$ cat src/rtl/uart_rx_fifo.sv
// Receive byte FIFO behind the UART receiver: in-order queue with a registered
// read port, occupancy/flag outputs and a sticky overflow flag.
module uart_rx_fifo #(
    parameter int unsigned DEPTH_LOG2  = 4,
    parameter int unsigned AFULL_LEVEL = 12
) (
    input  logic                  CLK,
    input  logic                  RESET_N,
    input  logic                  wr_en,
    input  logic [7:0]            wr_data,
    input  logic                  rd_en,
    input  logic                  flush,
    input  logic                  clr_overflow,
    output logic [7:0]            rd_data,
    output logic                  rd_valid,
    output logic                  empty,
    output logic                  full,
    output logic                  afull,
    output logic [DEPTH_LOG2:0]   count,
    output logic                  overflow
);

    localparam int unsigned DEPTH = 1 << DEPTH_LOG2;
    localparam logic [DEPTH_LOG2:0] FullCnt  = (DEPTH_LOG2 + 1)'(DEPTH);
    localparam logic [DEPTH_LOG2:0] AfullCnt = (DEPTH_LOG2 + 1)'(AFULL_LEVEL);

    logic [7:0]            mem_q [DEPTH];
    logic [DEPTH_LOG2-1:0] wptr_q, wptr_d;
    logic [DEPTH_LOG2-1:0] rptr_q, rptr_d;
    logic [DEPTH_LOG2:0]   count_q, count_d;
    logic                  empty_q, empty_d;
    logic                  full_q, full_d;
    logic                  afull_q, afull_d;
    logic                  overflow_q, overflow_d;
    logic [7:0]            rd_data_q, rd_data_d;
    logic                  rd_valid_q, rd_valid_d;
    logic                  rd_acc, wr_acc, ovf_evt;

    // Accept decisions; a full FIFO still takes a write when a read frees a slot.
    always_comb begin
        rd_acc  = rd_en & ~empty_q & ~flush;
        wr_acc  = wr_en & (~full_q | rd_acc) & ~flush;
        ovf_evt = wr_en & full_q & ~rd_acc & ~flush;
    end

    // Next-state: pointers, occupancy, flags (derived from next count so they never lag).
    always_comb begin
        wptr_d     = wptr_q;
        rptr_d     = rptr_q;
        count_d    = count_q;
        overflow_d = overflow_q;
        rd_valid_d = 1'b0;
        rd_data_d  = rd_data_q;
        if (flush) begin
            wptr_d     = '0;
            rptr_d     = '0;
            count_d    = '0;
            overflow_d = 1'b0;
        end else begin
            if (wr_acc) wptr_d = wptr_q + 1'b1;
            if (rd_acc) begin
                rptr_d     = rptr_q + 1'b1;
                rd_data_d  = mem_q[rptr_q];
                rd_valid_d = 1'b1;
            end
            unique case ({wr_acc, rd_acc})
                2'b10:   count_d = count_q + 1'b1;
                2'b01:   count_d = count_q - 1'b1;
                default: count_d = count_q;
            endcase
            // A new overflow wins over a simultaneous clear.
            if (ovf_evt)           overflow_d = 1'b1;
            else if (clr_overflow) overflow_d = 1'b0;
        end
        empty_d = (count_d == '0);
        full_d  = (count_d == FullCnt);
        afull_d = (count_d >= AfullCnt);
    end

    // Storage array; contents need no reset since pointers/count define validity.
    always_ff @(posedge CLK) begin
        if (wr_acc) mem_q[wptr_q] <= wr_data;
    end

    // Control and output registers.
    always_ff @(posedge CLK or negedge RESET_N) begin
        if (!RESET_N) begin
            wptr_q     <= '0;
            rptr_q     <= '0;
            count_q    <= '0;
            empty_q    <= 1'b1;
            full_q     <= 1'b0;
            afull_q    <= 1'b0;
            overflow_q <= 1'b0;
            rd_data_q  <= 8'h00;
            rd_valid_q <= 1'b0;
        end else begin
            wptr_q     <= wptr_d;
            rptr_q     <= rptr_d;
            count_q    <= count_d;
            empty_q    <= empty_d;
            full_q     <= full_d;
            afull_q    <= afull_d;
            overflow_q <= overflow_d;
            rd_data_q  <= rd_data_d;
            rd_valid_q <= rd_valid_d;
        end
    end

    assign rd_data  = rd_data_q;
    assign rd_valid = rd_valid_q;
    assign empty    = empty_q;
    assign full     = full_q;
    assign afull    = afull_q;
    assign count    = count_q;
    assign overflow = overflow_q;

endmodule
$ cat config.mk
export PLATFORM = asap7
export DESIGN_NAME = uart_rx_fifo
export DESIGN_NICKNAME = d
export VERILOG_FILES = /design/src/rtl/uart_rx_fifo.sv
export SDC_FILE = /design/constraint.sdc
export NUM_CORES = 1
export LEC_CHECK = 0
export BUFFER_PORTS_ARGS = -buffer_cell BUFx2_ASAP7_75t_R
export CAP_MARGIN = 20
export CORE_MARGIN = 1.2
export CORE_UTILIZATION = 40
export CORNER = WC
export CTS_CLUSTER_DIAMETER = 50
export DETAILED_ROUTE_END_ITERATION = 10
export GPL_ROUTABILITY_DRIVEN = 0
export HOLD_SLACK_MARGIN = 12.0
export PLACE_DENSITY = 0.68
export SETUP_SLACK_MARGIN = 50.0
export SLEW_MARGIN = 30
export SYNTH_ARGS = -nofsm -noshare
export SYNTH_HDL_FRONTEND = slang
export SYNTH_SLANG_ARGS = --single-unit
export TNS_END_PERCENT = 10
$ cat constraint.sdc
# times in ps, capacitances in fF
create_clock -name CLK -period 530 [get_ports CLK]
set_input_delay 53 -clock CLK [delete_from_list [all_inputs] [get_ports CLK]]
set_output_delay 53 -clock CLK [all_outputs]
set_load 5 [all_outputs]
# Yosys cells after proc, flatten, opt, wreduce, memory -nomap -nowiden
# Memories as Yosys holds them, arrays and structs flattened. A register that Yosys moved wholly into a read port is not among the register bits.
# Cells that the tools add are included.
# word_totals
regBits	18
ramBits	128
inputBits	14
out_inout_bits	18
elab_cells	48
n_memories	1
# mem_list
memory	words	width	read_ports	rd_ports_with_merged_regs	wr	line_no	text
mem_q	16	8	1	1	1	27	logic [7:0] mem_q [DEPTH];
# classes
add_sub_neg	4
magnitude_cmp	1
eq_ne	3
muxes	13
n_bitwise	12
n_reduce_logical	6
# op_table
op	count
4-bit two-way mux	4
5-bit one-hot mux with 2 select lines	1
4-bit by 1-bit adder with 4-bit output, second input constant	2
1-bit AND	7
1-bit two-way mux	7
5-bit by 1-bit adder with 5-bit output, second input constant	1
5-bit == test, second input constant	1
5-bit by 4-bit greater-or-equal comparator with 1-bit output, second input constant	1
5-bit zero test	1
5-bit two-way mux	1
5-bit by 1-bit subtractor with 5-bit output, second input constant	1
1-bit inverter	4
2-bit nonzero test	2
3-bit nonzero test	1
2-bit by 1-bit == test with 1-bit output, second input constant	1
2-bit == test, second input constant	1
2-bit AND reduction	1
1-bit zero test	1
1-bit bitwise OR	1

# Longest topological paths before layout
# Gate-level depths: netlist of the first run.
# logic_depth
depth_word	10
depth_mapped	10
ltp_nobuf	9

# Least setup slack after synthesis of the first run
# Ideal clock, no wire load.
# synth_path
kind	reg2reg
startpoint	reg empty_q, in the netlist empty
endpoint	reg full_q, in the netlist full
setup_time_ps	35.4
arrival_time_ps	483.9
path_slack_ps	10.7
stages_incl_launch_ff	10
n_path_buf	0
path_cell_list	DFFASRHQNx1 > AND2x2 > AND2x2 > FAx1 > INVx1 > OR4x1 > AO22x1 > XNOR2x2 > AO31x2 > AND3x1
# synth_between
elab_chain_len	10
word_cells_on_any_way	11
cone_classes	eq/ne: 3; mux: 2; bitwise: 6
# synth_rtl
item	line_no	text
start, declared	31	logic empty_q, empty_d;
start signal, assigned	101	empty_q <= empty_d;
1-bit inverter *	41	rd_acc = rd_en & ~empty_q & ~flush;
1-bit AND * (2 in series)	41	
1-bit bitwise OR	42	wr_acc = wr_en & (~full_q | rd_acc) & ~flush;
1-bit AND (2 in series)	42	
2-bit by 1-bit == test with 1-bit output or 2-bit == test (tied branches)	66	unique case ({wr_acc, rd_acc})
5-bit one-hot mux with 2 select lines *	66	
5-bit two-way mux *	54	if (flush) begin
5-bit == test *	76	full_d = (count_d == FullCnt);
via full_d	32	logic full_q, full_d;
end signal, assigned	102	full_q <= full_d;
end, declared	32	
# The timed path passes the listed nets; every way through them passes the cells marked *.
# A chain may end at the register's enable or synchronous reset.

# Final worst setup path of the first run
# Ends and elaborated chain as after synthesis.

==> results of run 1 <==
## where the power goes
| part | leakage (nW) | switching [mW] | internal [mW] |
|---|---|---|---|
| clock network | 117 | 0.110 | 0.162 |
| logic | 761 | 0.0847 | 0.0788 |
| registers | 478 | 0.0194 | 0.310 |
## registers in the layout, indices dropped and copies added, names as in the netlist, 4 cells and up
signal / count
wptr_q: 4
count: 5
rptr_q: 4
rd_data: 8
mem_q: 128
## critical path, cell delays in order (launching register included)
cell and delay [ps]:
DFFASRHQNx1 99, AND2x4 39, AND2x4 29, FAx1 40
INVx1 29, OR4x1 53, AO22x1 41, XNOR2x2 48
AO31x2 34, AND3x1 37
## logic make-up after synthesis
group	after synthesis	synth area share
AO/OA/AOI/OAI	232	0.2427
XOR/XNOR	8	0.01268
adder cells (fa/ha/maj)	1	0.002017
buffers and inverters	97	0.07980
flip-flops	154	0.4661
other	1	0.0004322
AND/OR/NAND/NOR	222	0.1962
## metal layers
layer / vias up / global-route usage / routed length, µm
M1: 2577 / - / -
M2: 3751 / 0.1859 / 872
M6: 0 / 0 / 0
M4: 30 / 0.02379 / 182
M7: - / 0 / 0
M5: 2 / 0.01498 / 28
M3: 322 / 0.1400 / 953
## cell usage in the layout, fill, tap and decap left out, drive strengths merged, types with 7 or more instances in the layout
master	instances
AND4	10
AO221	41
NAND2	33
DFFHQN	128
AND2	19
OR3	12
DFFASRHQN	26
AO21	123
XNOR2	8
NOR2	110
BUF	107
TIEHI	26
OA211	21
OA21	29
AO32	7
INV	43
OR2	17
AND3	17
## final timing paths
kind                        startpoint     endpoint  slack [ps]  cells after the start
min in group asynchronous      RESET_N        empty          24                      6
hold / removal                   flush     count[4]          24                      4
max in group asynchronous      RESET_N   rd_data[0]         391                      6
setup reg to reg                 empty         full          51                      9
hold reg to reg            mem_q[3][2]  mem_q[3][2]          97                      2
setup / recovery                 empty         full          51                      9
## final cells by class
type / instances / area (µm²)
clock buffer: 22 / 4.913
clock inverter: 10 / 1.094
fill: 1187 / 136.1
inverter: 34 / 1.516
multi-input combinational: 463 / 46.03
sequential: 154 / 47.18
tap: 116 / 3.383
tie: 26 / 1.137
timing repair buffer: 85 / 6.415
## what timing repair did
| action | CTS | global route |
|---|---|---|
| pin swaps | 0 | 2 |
| endpoints found under the setup margin | 1 | 33 |
| setup buffers | 1 | 4 |
| hold buffers | 18 | 0 |
| hold endpoints to repair | 157 | 0 |
## metrics by stage
stage,cells,instance area [µm²],setup WS (ps),util,hold WS [ps]
2_1_floorplan,740,102.4,26.19,-,10.16
3_3_place_gp,855,103.9,52.18,0.4193,95.27
3_5_place_dp,855,103.9,45.91,0.4193,95.52
4_1_cts,906,111.3,48.50,0.4492,20.33
5_1_grt,910,111.7,38.41,0.4507,20.38
6_report,910,111.7,50.69,0.4507,23.64
==> out/results.tsv, run 1 <==
metric	value	unit
FF+latch count, synth	154	
Final setup violation count	0	
maximum vdd ir drop	3336	µV
synth top area cells	DFFHQNx1 (37%), AO21x1 (11%), DFFASRHQNx1 (9.7%)	
IO buf count	31	
antenna cell count	0	
critical path class	flop to flop	
IO Pins	32	
mapped cell area	101.2	µm²
via count of the routed design	6682	
area share of the largest cell type after synthesis	0.3688	
Pre-antenna DRT Iters	4	
grt ovf	0	
Worst setup EP type	flop	
Clock Root Buffer	BUFx4	
Layout Skew	9.189	ps
Final Hold Viols	0	
top-count cell post-synth	DFFHQNx1	
Initial Util	0.4085	
Clock transition at path regs	25	ps
Core Area	247.8	µm²
die area	335.1	µm²
num rows	58	
RSZ-0062 raised after global routing	yes	
die extent in y	18.31	µm
ys async rst share	0.1688	
Slew headroom	0.3844	
Worst Tran Pin Value	197.0	ps
Leak	1356	nW
top cells by count, synth	DFFHQNx1 (128), AO21x1 (122), NOR2x1 (109)	
largest net degree at the start of global routing	35	
die width	18.31	µm
Max Clk Rate	2.086	GHz
wire per inst	2.238	µm
status	finished clean	
most area-hungry cell type in the Yosys netlist	DFFHQNx1	
first-pass GRT wire length	3193	µm
pwr dens	6863	nW/µm²
Area Growth Syn to Fin	10.33	%
Antenna Nets Post-Route	0	
GRT Overall Usage	0.07453	
post-detail-place hpwl	1320	µm
main flop type after synthesis	DFFHQNx1	
fin nets	796	
cell count after synthesis	715	
max cap viols	0	
WP data arrival	573	ps
Pins Over Slew Limit	0	
fraction of layout cells with a size suffix above 1	0.2758	
total wire length	2037	µm
PostCTS Resize Cnt	0	
vias in the first global route	6025	
Synth Warn #	1	
Num CTS Buffers	17	
Critical Path RT	623	ps
CTS Sinks	154	
Hold Crit Class	input pin to flop	
overall power	0.7664	mW
Worst setup SP type	flop	
Cell variety after synth	37	
DR iter-0 viols	229	
setup_tns	0	ps
CTS tree	done	
post-DR vias/cell	7.343	
register area share after synthesis	0.4661	
H-tree depth	4	
Final Critical Period	479.3	ps
Avg Cell Area, Syn	0.1416	µm²
DRC	0	
Final period util	0.9044	
critical-path maximum fanout	2	
Worst-Skew Late Latency	126	ps
Clock Path Buffers	2	
(Power assumes the default switching activity.)
==> run 2, diff against run 1 <==
--- a/config.mk
+++ b/config.mk
@@ -5,16 +5,16 @@
 export SDC_FILE = /design/constraint.sdc
 export NUM_CORES = 1
 export LEC_CHECK = 0
-export BUFFER_PORTS_ARGS = -buffer_cell BUFx2_ASAP7_75t_R
 export CAP_MARGIN = 20
 export CORE_MARGIN = 1.2
 export CORE_UTILIZATION = 40
 export CORNER = WC
 export CTS_CLUSTER_DIAMETER = 50
 export DETAILED_ROUTE_END_ITERATION = 10
+export DONT_BUFFER_PORTS = 1
 export GPL_ROUTABILITY_DRIVEN = 0
 export HOLD_SLACK_MARGIN = 12.0
-export PLACE_DENSITY = 0.68
+export PLACE_DENSITY = 0.67
 export SETUP_SLACK_MARGIN = 50.0
 export SLEW_MARGIN = 30
 export SYNTH_ARGS = -nofsm -noshare
==> constraint.sdc (replaced) <==
# times in ps, capacitances in fF
create_clock -name CLK -period 530 [get_ports CLK]
set_input_delay 53 -clock CLK [delete_from_list [all_inputs] [get_ports CLK]]
set_output_delay 53 -clock CLK [all_outputs]
set_load 1 [all_outputs]
==> run 2 against run 1 <==
  * Combinational power decreased by 18%
  * Setup slack got worse by 0.97 ps
  * Fmax decreased by 0.20%
  * Die area unchanged
  * Total power decreased by 3.2%
  * Non-clock buffer count decreased by 12
  * Clock skew decreased by 1.2 ps
  * Final area decreased by 0.84%
  * Largest power group unchanged
  * Critical path depth decreased by 1
==> out/results.tsv, run 2 (synthesized netlist as in run 1, its figures left out) <==
metric	value	unit	change
pwr dens	6702	nW/µm²	-2.3%
Final Hold Viols	0		unchanged
M4 WL	178	µm	-2.2%
CTS Sinks	154		unchanged
Worst setup EP type	flop		
antenna cell count	0		unchanged
critical-path maximum fanout	16		+14
Slew headroom	0.3619		-0.02251
Area Growth Syn to Fin	9.407	%	
commonest non-fill, non-tap cell in the layout	DFFHQNx1		
max reg flops	128		unchanged
Critical Path RT	649	ps	+25 ps
area of the multi-input gates	46.03	µm²	unchanged
Reg area	47.18	µm²	unchanged
Pins Over Slew Limit	0		unchanged
most frequent cells in the layout	DFFHQNx1 (128), AO21x1 (122), NOR2x1 (109)		
grt ovf	0		unchanged
die width	18.31	µm	unchanged
Num CTS Buffers	17		unchanged
Max Clk Rate	2.082	GHz	-0.20%
RSZ-0062 raised after global routing	yes		
Leak	1353	nW	-0.24%
first-pass GRT wire length	3177	µm	-0.50%
Antenna Nets Post-Route	0		unchanged
fraction of layout cells with a size suffix above 1	0.2685		-0.007276
length of routed M3 wiring	978	µm	+2.6%
M2 WL	859	µm	-1.5%
status	finished clean		
Initial Util	0.4085		unchanged
setup_tns	0	ps	unchanged
Hold Crit Class	input pin to flop		
post-DR vias/cell	7.282		-0.83%
Layout Skew	7.965	ps	-1.224 ps
Worst-Skew Late Latency	125	ps	about the same
Final setup violation count	0		unchanged
H-tree depth	4		unchanged
WP data arrival	599	ps	+26 ps
maximum vdd ir drop	4410	µV	+32%
DRC	0		unchanged
wire per inst	2.268	µm	+1.3%
die extent in y	18.31	µm	unchanged
via count of the routed design	6539		-2.1%
largest net degree at the start of global routing	27		-23%
Final Critical Period	480.3	ps	+0.9718 ps
Worst Tran Pin Value	204.2	ps	+7.202 ps
vias in the first global route	5914		-1.8%
IO Pins	32		unchanged
Top Layer Used	M5		
Final period util	0.9062		+0.001834
GRT Overall Usage	0.07359		-0.0009410
num rows	58		unchanged
overall power	0.7421	mW	-3.2%
CTS tree	done		
fin nets	784		-1.5%
Worst setup SP type	flop		
Biggest register	mem_q		
critical path class	flop to flop		
max cap viols	0		unchanged
FILL cells	1227		+3.4%
die area	335.1	µm²	unchanged
IO buf count	0		-100%
Core Area	247.8	µm²	unchanged
post-detail-place hpwl	1317	µm	-0.23%
DR iter-0 viols	153		-33%
Pre-antenna DRT Iters	6		+2
total wire length	2037	µm	unchanged
Clock transition at path regs	24	ps	about the same
Clock Path Buffers	2		unchanged
Clock Root Buffer	BUFx4		
==> run 2: critical path: stages, from the launching register on <==
cell	delay, ps
DFFASRHQNx1	91
BUFx2	41
AO21x2	44
AND4x2	76
AND3x1	44
BUFx2	72
NOR2x1	32
AO21x1	37
BUFx2	29
==> run 2: what timing repair did <==
action | CTS | global route
pin swaps | 1 | 3
endpoints found under the setup margin | 2 | 42
resized for setup | 2 | 5
hold buffers | 40 | 0
hold endpoints to repair | 171 | 0
setup buffers | 1 | 3
==> run 2: per-stage QoR <==
step	hold WS, ps	std cells	util	setup WS (ps)	cell area, µm²
after detailed placement	14.23	822	0.4098	44.14	101.5
after floorplan	10.16	740	-	27.32	102.4
final	16.45	898	0.4469	49.72	110.7
after global placement	13.34	822	0.4098	48.18	101.5
after CTS	12.27	895	0.4457	52.53	110.4
after global routing	12.21	898	0.4469	37.95	110.7
==> run 2: where the power goes <==
group | total (mW) | switching (mW) | leakage, nW | internal (mW)
clock network | 0.274 | 0.110 | 119 | 0.164
logic | 0.134 | 0.0637 | 755 | 0.0700
registers | 0.333 | 0.0225 | 478 | 0.310
total | 0.742 | 0.196 | 1350 | 0.544
==> run 2: layout make-up <==
| cell class | count | share of cell area |
|---|---|---|
| tie | 26 | 0.01027 |
| tap | 116 | 0.03055 |
| clock inverter | 9 | 0.007637 |
| inverter | 34 | 0.01409 |
| timing repair buffer | 73 | 0.05030 |
| clock buffer | 23 | 0.04542 |
| multi-input combinational | 463 | 0.4157 |
| sequential | 154 | 0.4261 |
==> run 2: per-layer routing <==
layer | global-route usage | vias to the layer above
M1 | - | 2552
M2 | 0.1807 | 3635
M3 | 0.1457 | 323
M4 | 0.02046 | 29
M5 | 0.01094 | 0
M6 | 0 | 0
M7 | 0 | -
==> run 2: final timing paths <==
| check | depth (start not counted) | to | slack, ps | start |
|---|---|---|---|---|
| worst max-delay path | 8 | mem_q[6][6] | 50 | empty |
| worst min register to register | 2 | mem_q[11][5] | 97 | mem_q[11][5] |
| worst min-delay path | 5 | overflow | 16 | clr_overflow |
| worst max register to register | 8 | mem_q[6][6] | 50 | empty |
| max in group asynchronous | 4 | empty | 407 | RESET_N |
| min in group asynchronous | 4 | count[4] | 27 | RESET_N |
==> run 3, diff against run 2 <==
--- a/config.mk
+++ b/config.mk
@@ -9,12 +9,13 @@
 export CORE_MARGIN = 1.2
 export CORE_UTILIZATION = 40
 export CORNER = WC
+export CTS_BUF_LIST = BUFx8_ASAP7_75t_R BUFx16f_ASAP7_75t_R
 export CTS_CLUSTER_DIAMETER = 50
 export DETAILED_ROUTE_END_ITERATION = 10
 export DONT_BUFFER_PORTS = 1
 export GPL_ROUTABILITY_DRIVEN = 0
 export HOLD_SLACK_MARGIN = 12.0
-export PLACE_DENSITY = 0.67
+export PLACE_DENSITY = 0.58
 export SETUP_SLACK_MARGIN = 50.0
 export SLEW_MARGIN = 30
 export SYNTH_ARGS = -nofsm -noshare
==> run 3 against run 2 <==
  * The run now ends with hold timing unresolved
  * Final area about the same
  * Non-clock buffer count fell by 14
  * Via count rose by 1.0%
  * Register-to-register slack worse by 4 ps
  * Critical path depth up 1
  * Setup slack got worse by 3.8 ps
  * Worst hold slack got worse by 88 ps
  * Fmax shrank 0.79%
  * Flip-flop and latch count unchanged
  * Critical path type unchanged
  * Largest power group unchanged
==> out/results.tsv, run 3 (synthesized netlist as in run 1, its figures left out) <==
metric	value	unit	change
max incr delay on CP	97	ps	+6 ps
Reg2Reg Launch Point	empty		
via count of the routed design	6607		+1.0%
CTS Sinks	154		unchanged
Crit path depth	9		+1
Reg2Reg Setup Slack	46	ps	-4 ps
Leak	1367	nW	+1.1%
vias in the first global route	6026		+1.9%
num rows	58		unchanged
wire per inst	2.365	µm	+4.3%
CP cell instances	AND2x4 > AND2x4 > FAx1 > INVx1 > OR4x1 > AO22x1 > XNOR2x2 > AO31x2 > AND3x1		
pwr dens	7039	nW/µm²	+5.0%
RSZ-0062 raised after global routing	yes		
M4 WL	183	µm	+2.8%
critical-path maximum fanout	2		-14
RR Endpoint	full		
Final period util	0.9134		+0.007259
post-DR vias/cell	7.474		+2.6%
status	complete, but fails checks		
CTS tree	done		
first-pass GRT wire length	3226	µm	+1.5%
setup_tns	0	ps	unchanged
post-detail-place hpwl	1401	µm	+6.4%
Layout Skew	8.994	ps	+1.029 ps
total wire length	2091	µm	+2.7%
violated checks	hold timing		
length of routed M3 wiring	1036	µm	+5.9%
H-tree depth	4		unchanged
max cap viols	0		unchanged
die width	18.31	µm	unchanged
Num CTS Buffers	17		unchanged
die area	335.1	µm²	unchanged
top cell family by delay on the critical path	simple AND/OR/NAND/NOR gates		
WP data arrival	562	ps	-36 ps
antenna cell count	0		unchanged
Worst setup EP type	flop		
Worst setup SP type	flop		
Initial Util	0.4085		unchanged
commonest non-fill, non-tap cell in the layout	DFFHQNx1		
fraction of layout cells with a size suffix above 1	0.2500		-0.01854
Clock transition at path regs	20	ps	-4 ps
fin nets	770		-1.8%
largest net degree at the start of global routing	26		-3.7%
Pins Over Slew Limit	0		unchanged
Max Clk Rate	2.066	GHz	-0.79%
IO Pins	32		unchanged
Hold Crit Class	input pin to flop		
IO buf count	0		unchanged
Core Area	247.8	µm²	unchanged
Final setup violation count	0		unchanged
Clock Root Buffer	BUFx8		
DR iter-0 viols	168		+9.8%
most frequent cells in the layout	DFFHQNx1 (128), AO21x1 (122), NOR2x1 (108)		
max reg flops	128		unchanged
Buf/Inv on CP	1		-2
Worst Setup EP	full		
Register-to-Register Path Depth	9		+1
Worst Tran Pin Value	186.6	ps	-17.60 ps
Critical Path RT	608	ps	-40 ps
Worst-Skew Late Latency	113	ps	-12 ps
Final Hold Viols	5		+5
critical path class	flop to flop		
Pre-antenna DRT Iters	4		-2
minimum hold slack	-71.11	ps	-87.56 ps
GRT Overall Usage	0.07546		+0.001870
DRC	0		unchanged
Final Critical Period	484.1	ps	+3.847 ps
M2 WL	843	µm	-1.9%
most frequent CP cell	AND2x4		
die extent in y	18.31	µm	unchanged
Clock Path Buffers	2		unchanged
Area Growth Syn to Fin	9.435	%	about the same
Biggest register	mem_q		
Antenna Nets Post-Route	0		unchanged
Crit. Startpoint	empty		
maximum vdd ir drop	3807	µV	-14%
# hold bufs at CTS	28		-30%
Slew headroom	0.4168		+0.05499
grt ovf	0		unchanged
slowest cell on the critical path	DFFASRHQNx1		
[run 3: final cells by class]
type / instances / area [µm²]
Tap cell: 116 / 3.383
Inverter: 34 / 1.545
Tie cell: 26 / 1.137
Clock inverter: 13 / 0.9477
Timing Repair Buffer: 59 / 4.680
Multi-Input combinational cell: 463 / 46.09
Clock buffer: 19 / 5.803
Sequential cell: 154 / 47.18
Fill cell: 1155 / 137.0
[run 3: how the worst min path moves through the flow]
| stage | slack [ps] | endpoint | startpoint | depth (start not counted) |
|---|---|---|---|---|
| after floorplan | 10 | empty | RESET_N | 0 |
| final | -71 | count[4] | flush | 1 |
| after CTS | -72 | count[4] | flush | 1 |
| after global placement | 14 | empty | RESET_N | 0 |
| after detailed placement | 16 | empty | RESET_N | 0 |
| after global routing | -74 | count[4] | flush | 1 |
[run 3: report_power, final]
| group | internal [mW] | switching, mW | total [mW] |
|---|---|---|---|
| Combinational | 0.0702 | 0.0662 | 0.137 |
| Clock | 0.191 | 0.118 | 0.310 |
| Sequential | 0.312 | 0.0209 | 0.333 |
[run 3: timing repair]
action | in CTS | in global routing
cloned | 0 | 0
resized for setup | 2 | 3
setup buffers | 1 | 3
endpoints found under the hold margin | 165 | 6
endpoints found under the setup margin | 2 | 40
pin swaps | 1 | 1
[run 3: metal layers]
layer,part of all wire,vias up,track usage
M3,0.50,354,0.1545
M1,-,2524,-
M7,0,-,0
M5,0.013,0,0.01320
M6,0,0,0
M4,0.088,36,0.02471
M2,0.40,3693,0.1741
[run 3: through the flow]
stage	worst slack [ps]	instances	cell area [µm²]	util	power (mW)
floorplan	27.32	740	102.4	-	0.4511
global placement	50.31	820	101.5	0.4095	0.4663
detailed placement	38.77	820	101.5	0.4095	0.4673
CTS	47.23	881	110.4	0.4454	0.7821
global route	34.01	884	110.8	0.4470	0.8022
finish	45.87	884	110.8	0.4470	0.7796
[run 3: worst register-to-register path: cells and delay by family (launching register included)]
| family | cells | stage delay [ps] |
|---|---|---|
| adder cells (fa/ha/maj) | 1 | 38 |
| flip-flops | 1 | 97 |
| buffers and inverters | 1 | 29 |
| XOR/XNOR | 1 | 50 |
| AND/OR/NAND/NOR | 4 | 159 |
| AO/OA/AOI/OAI | 2 | 78 |
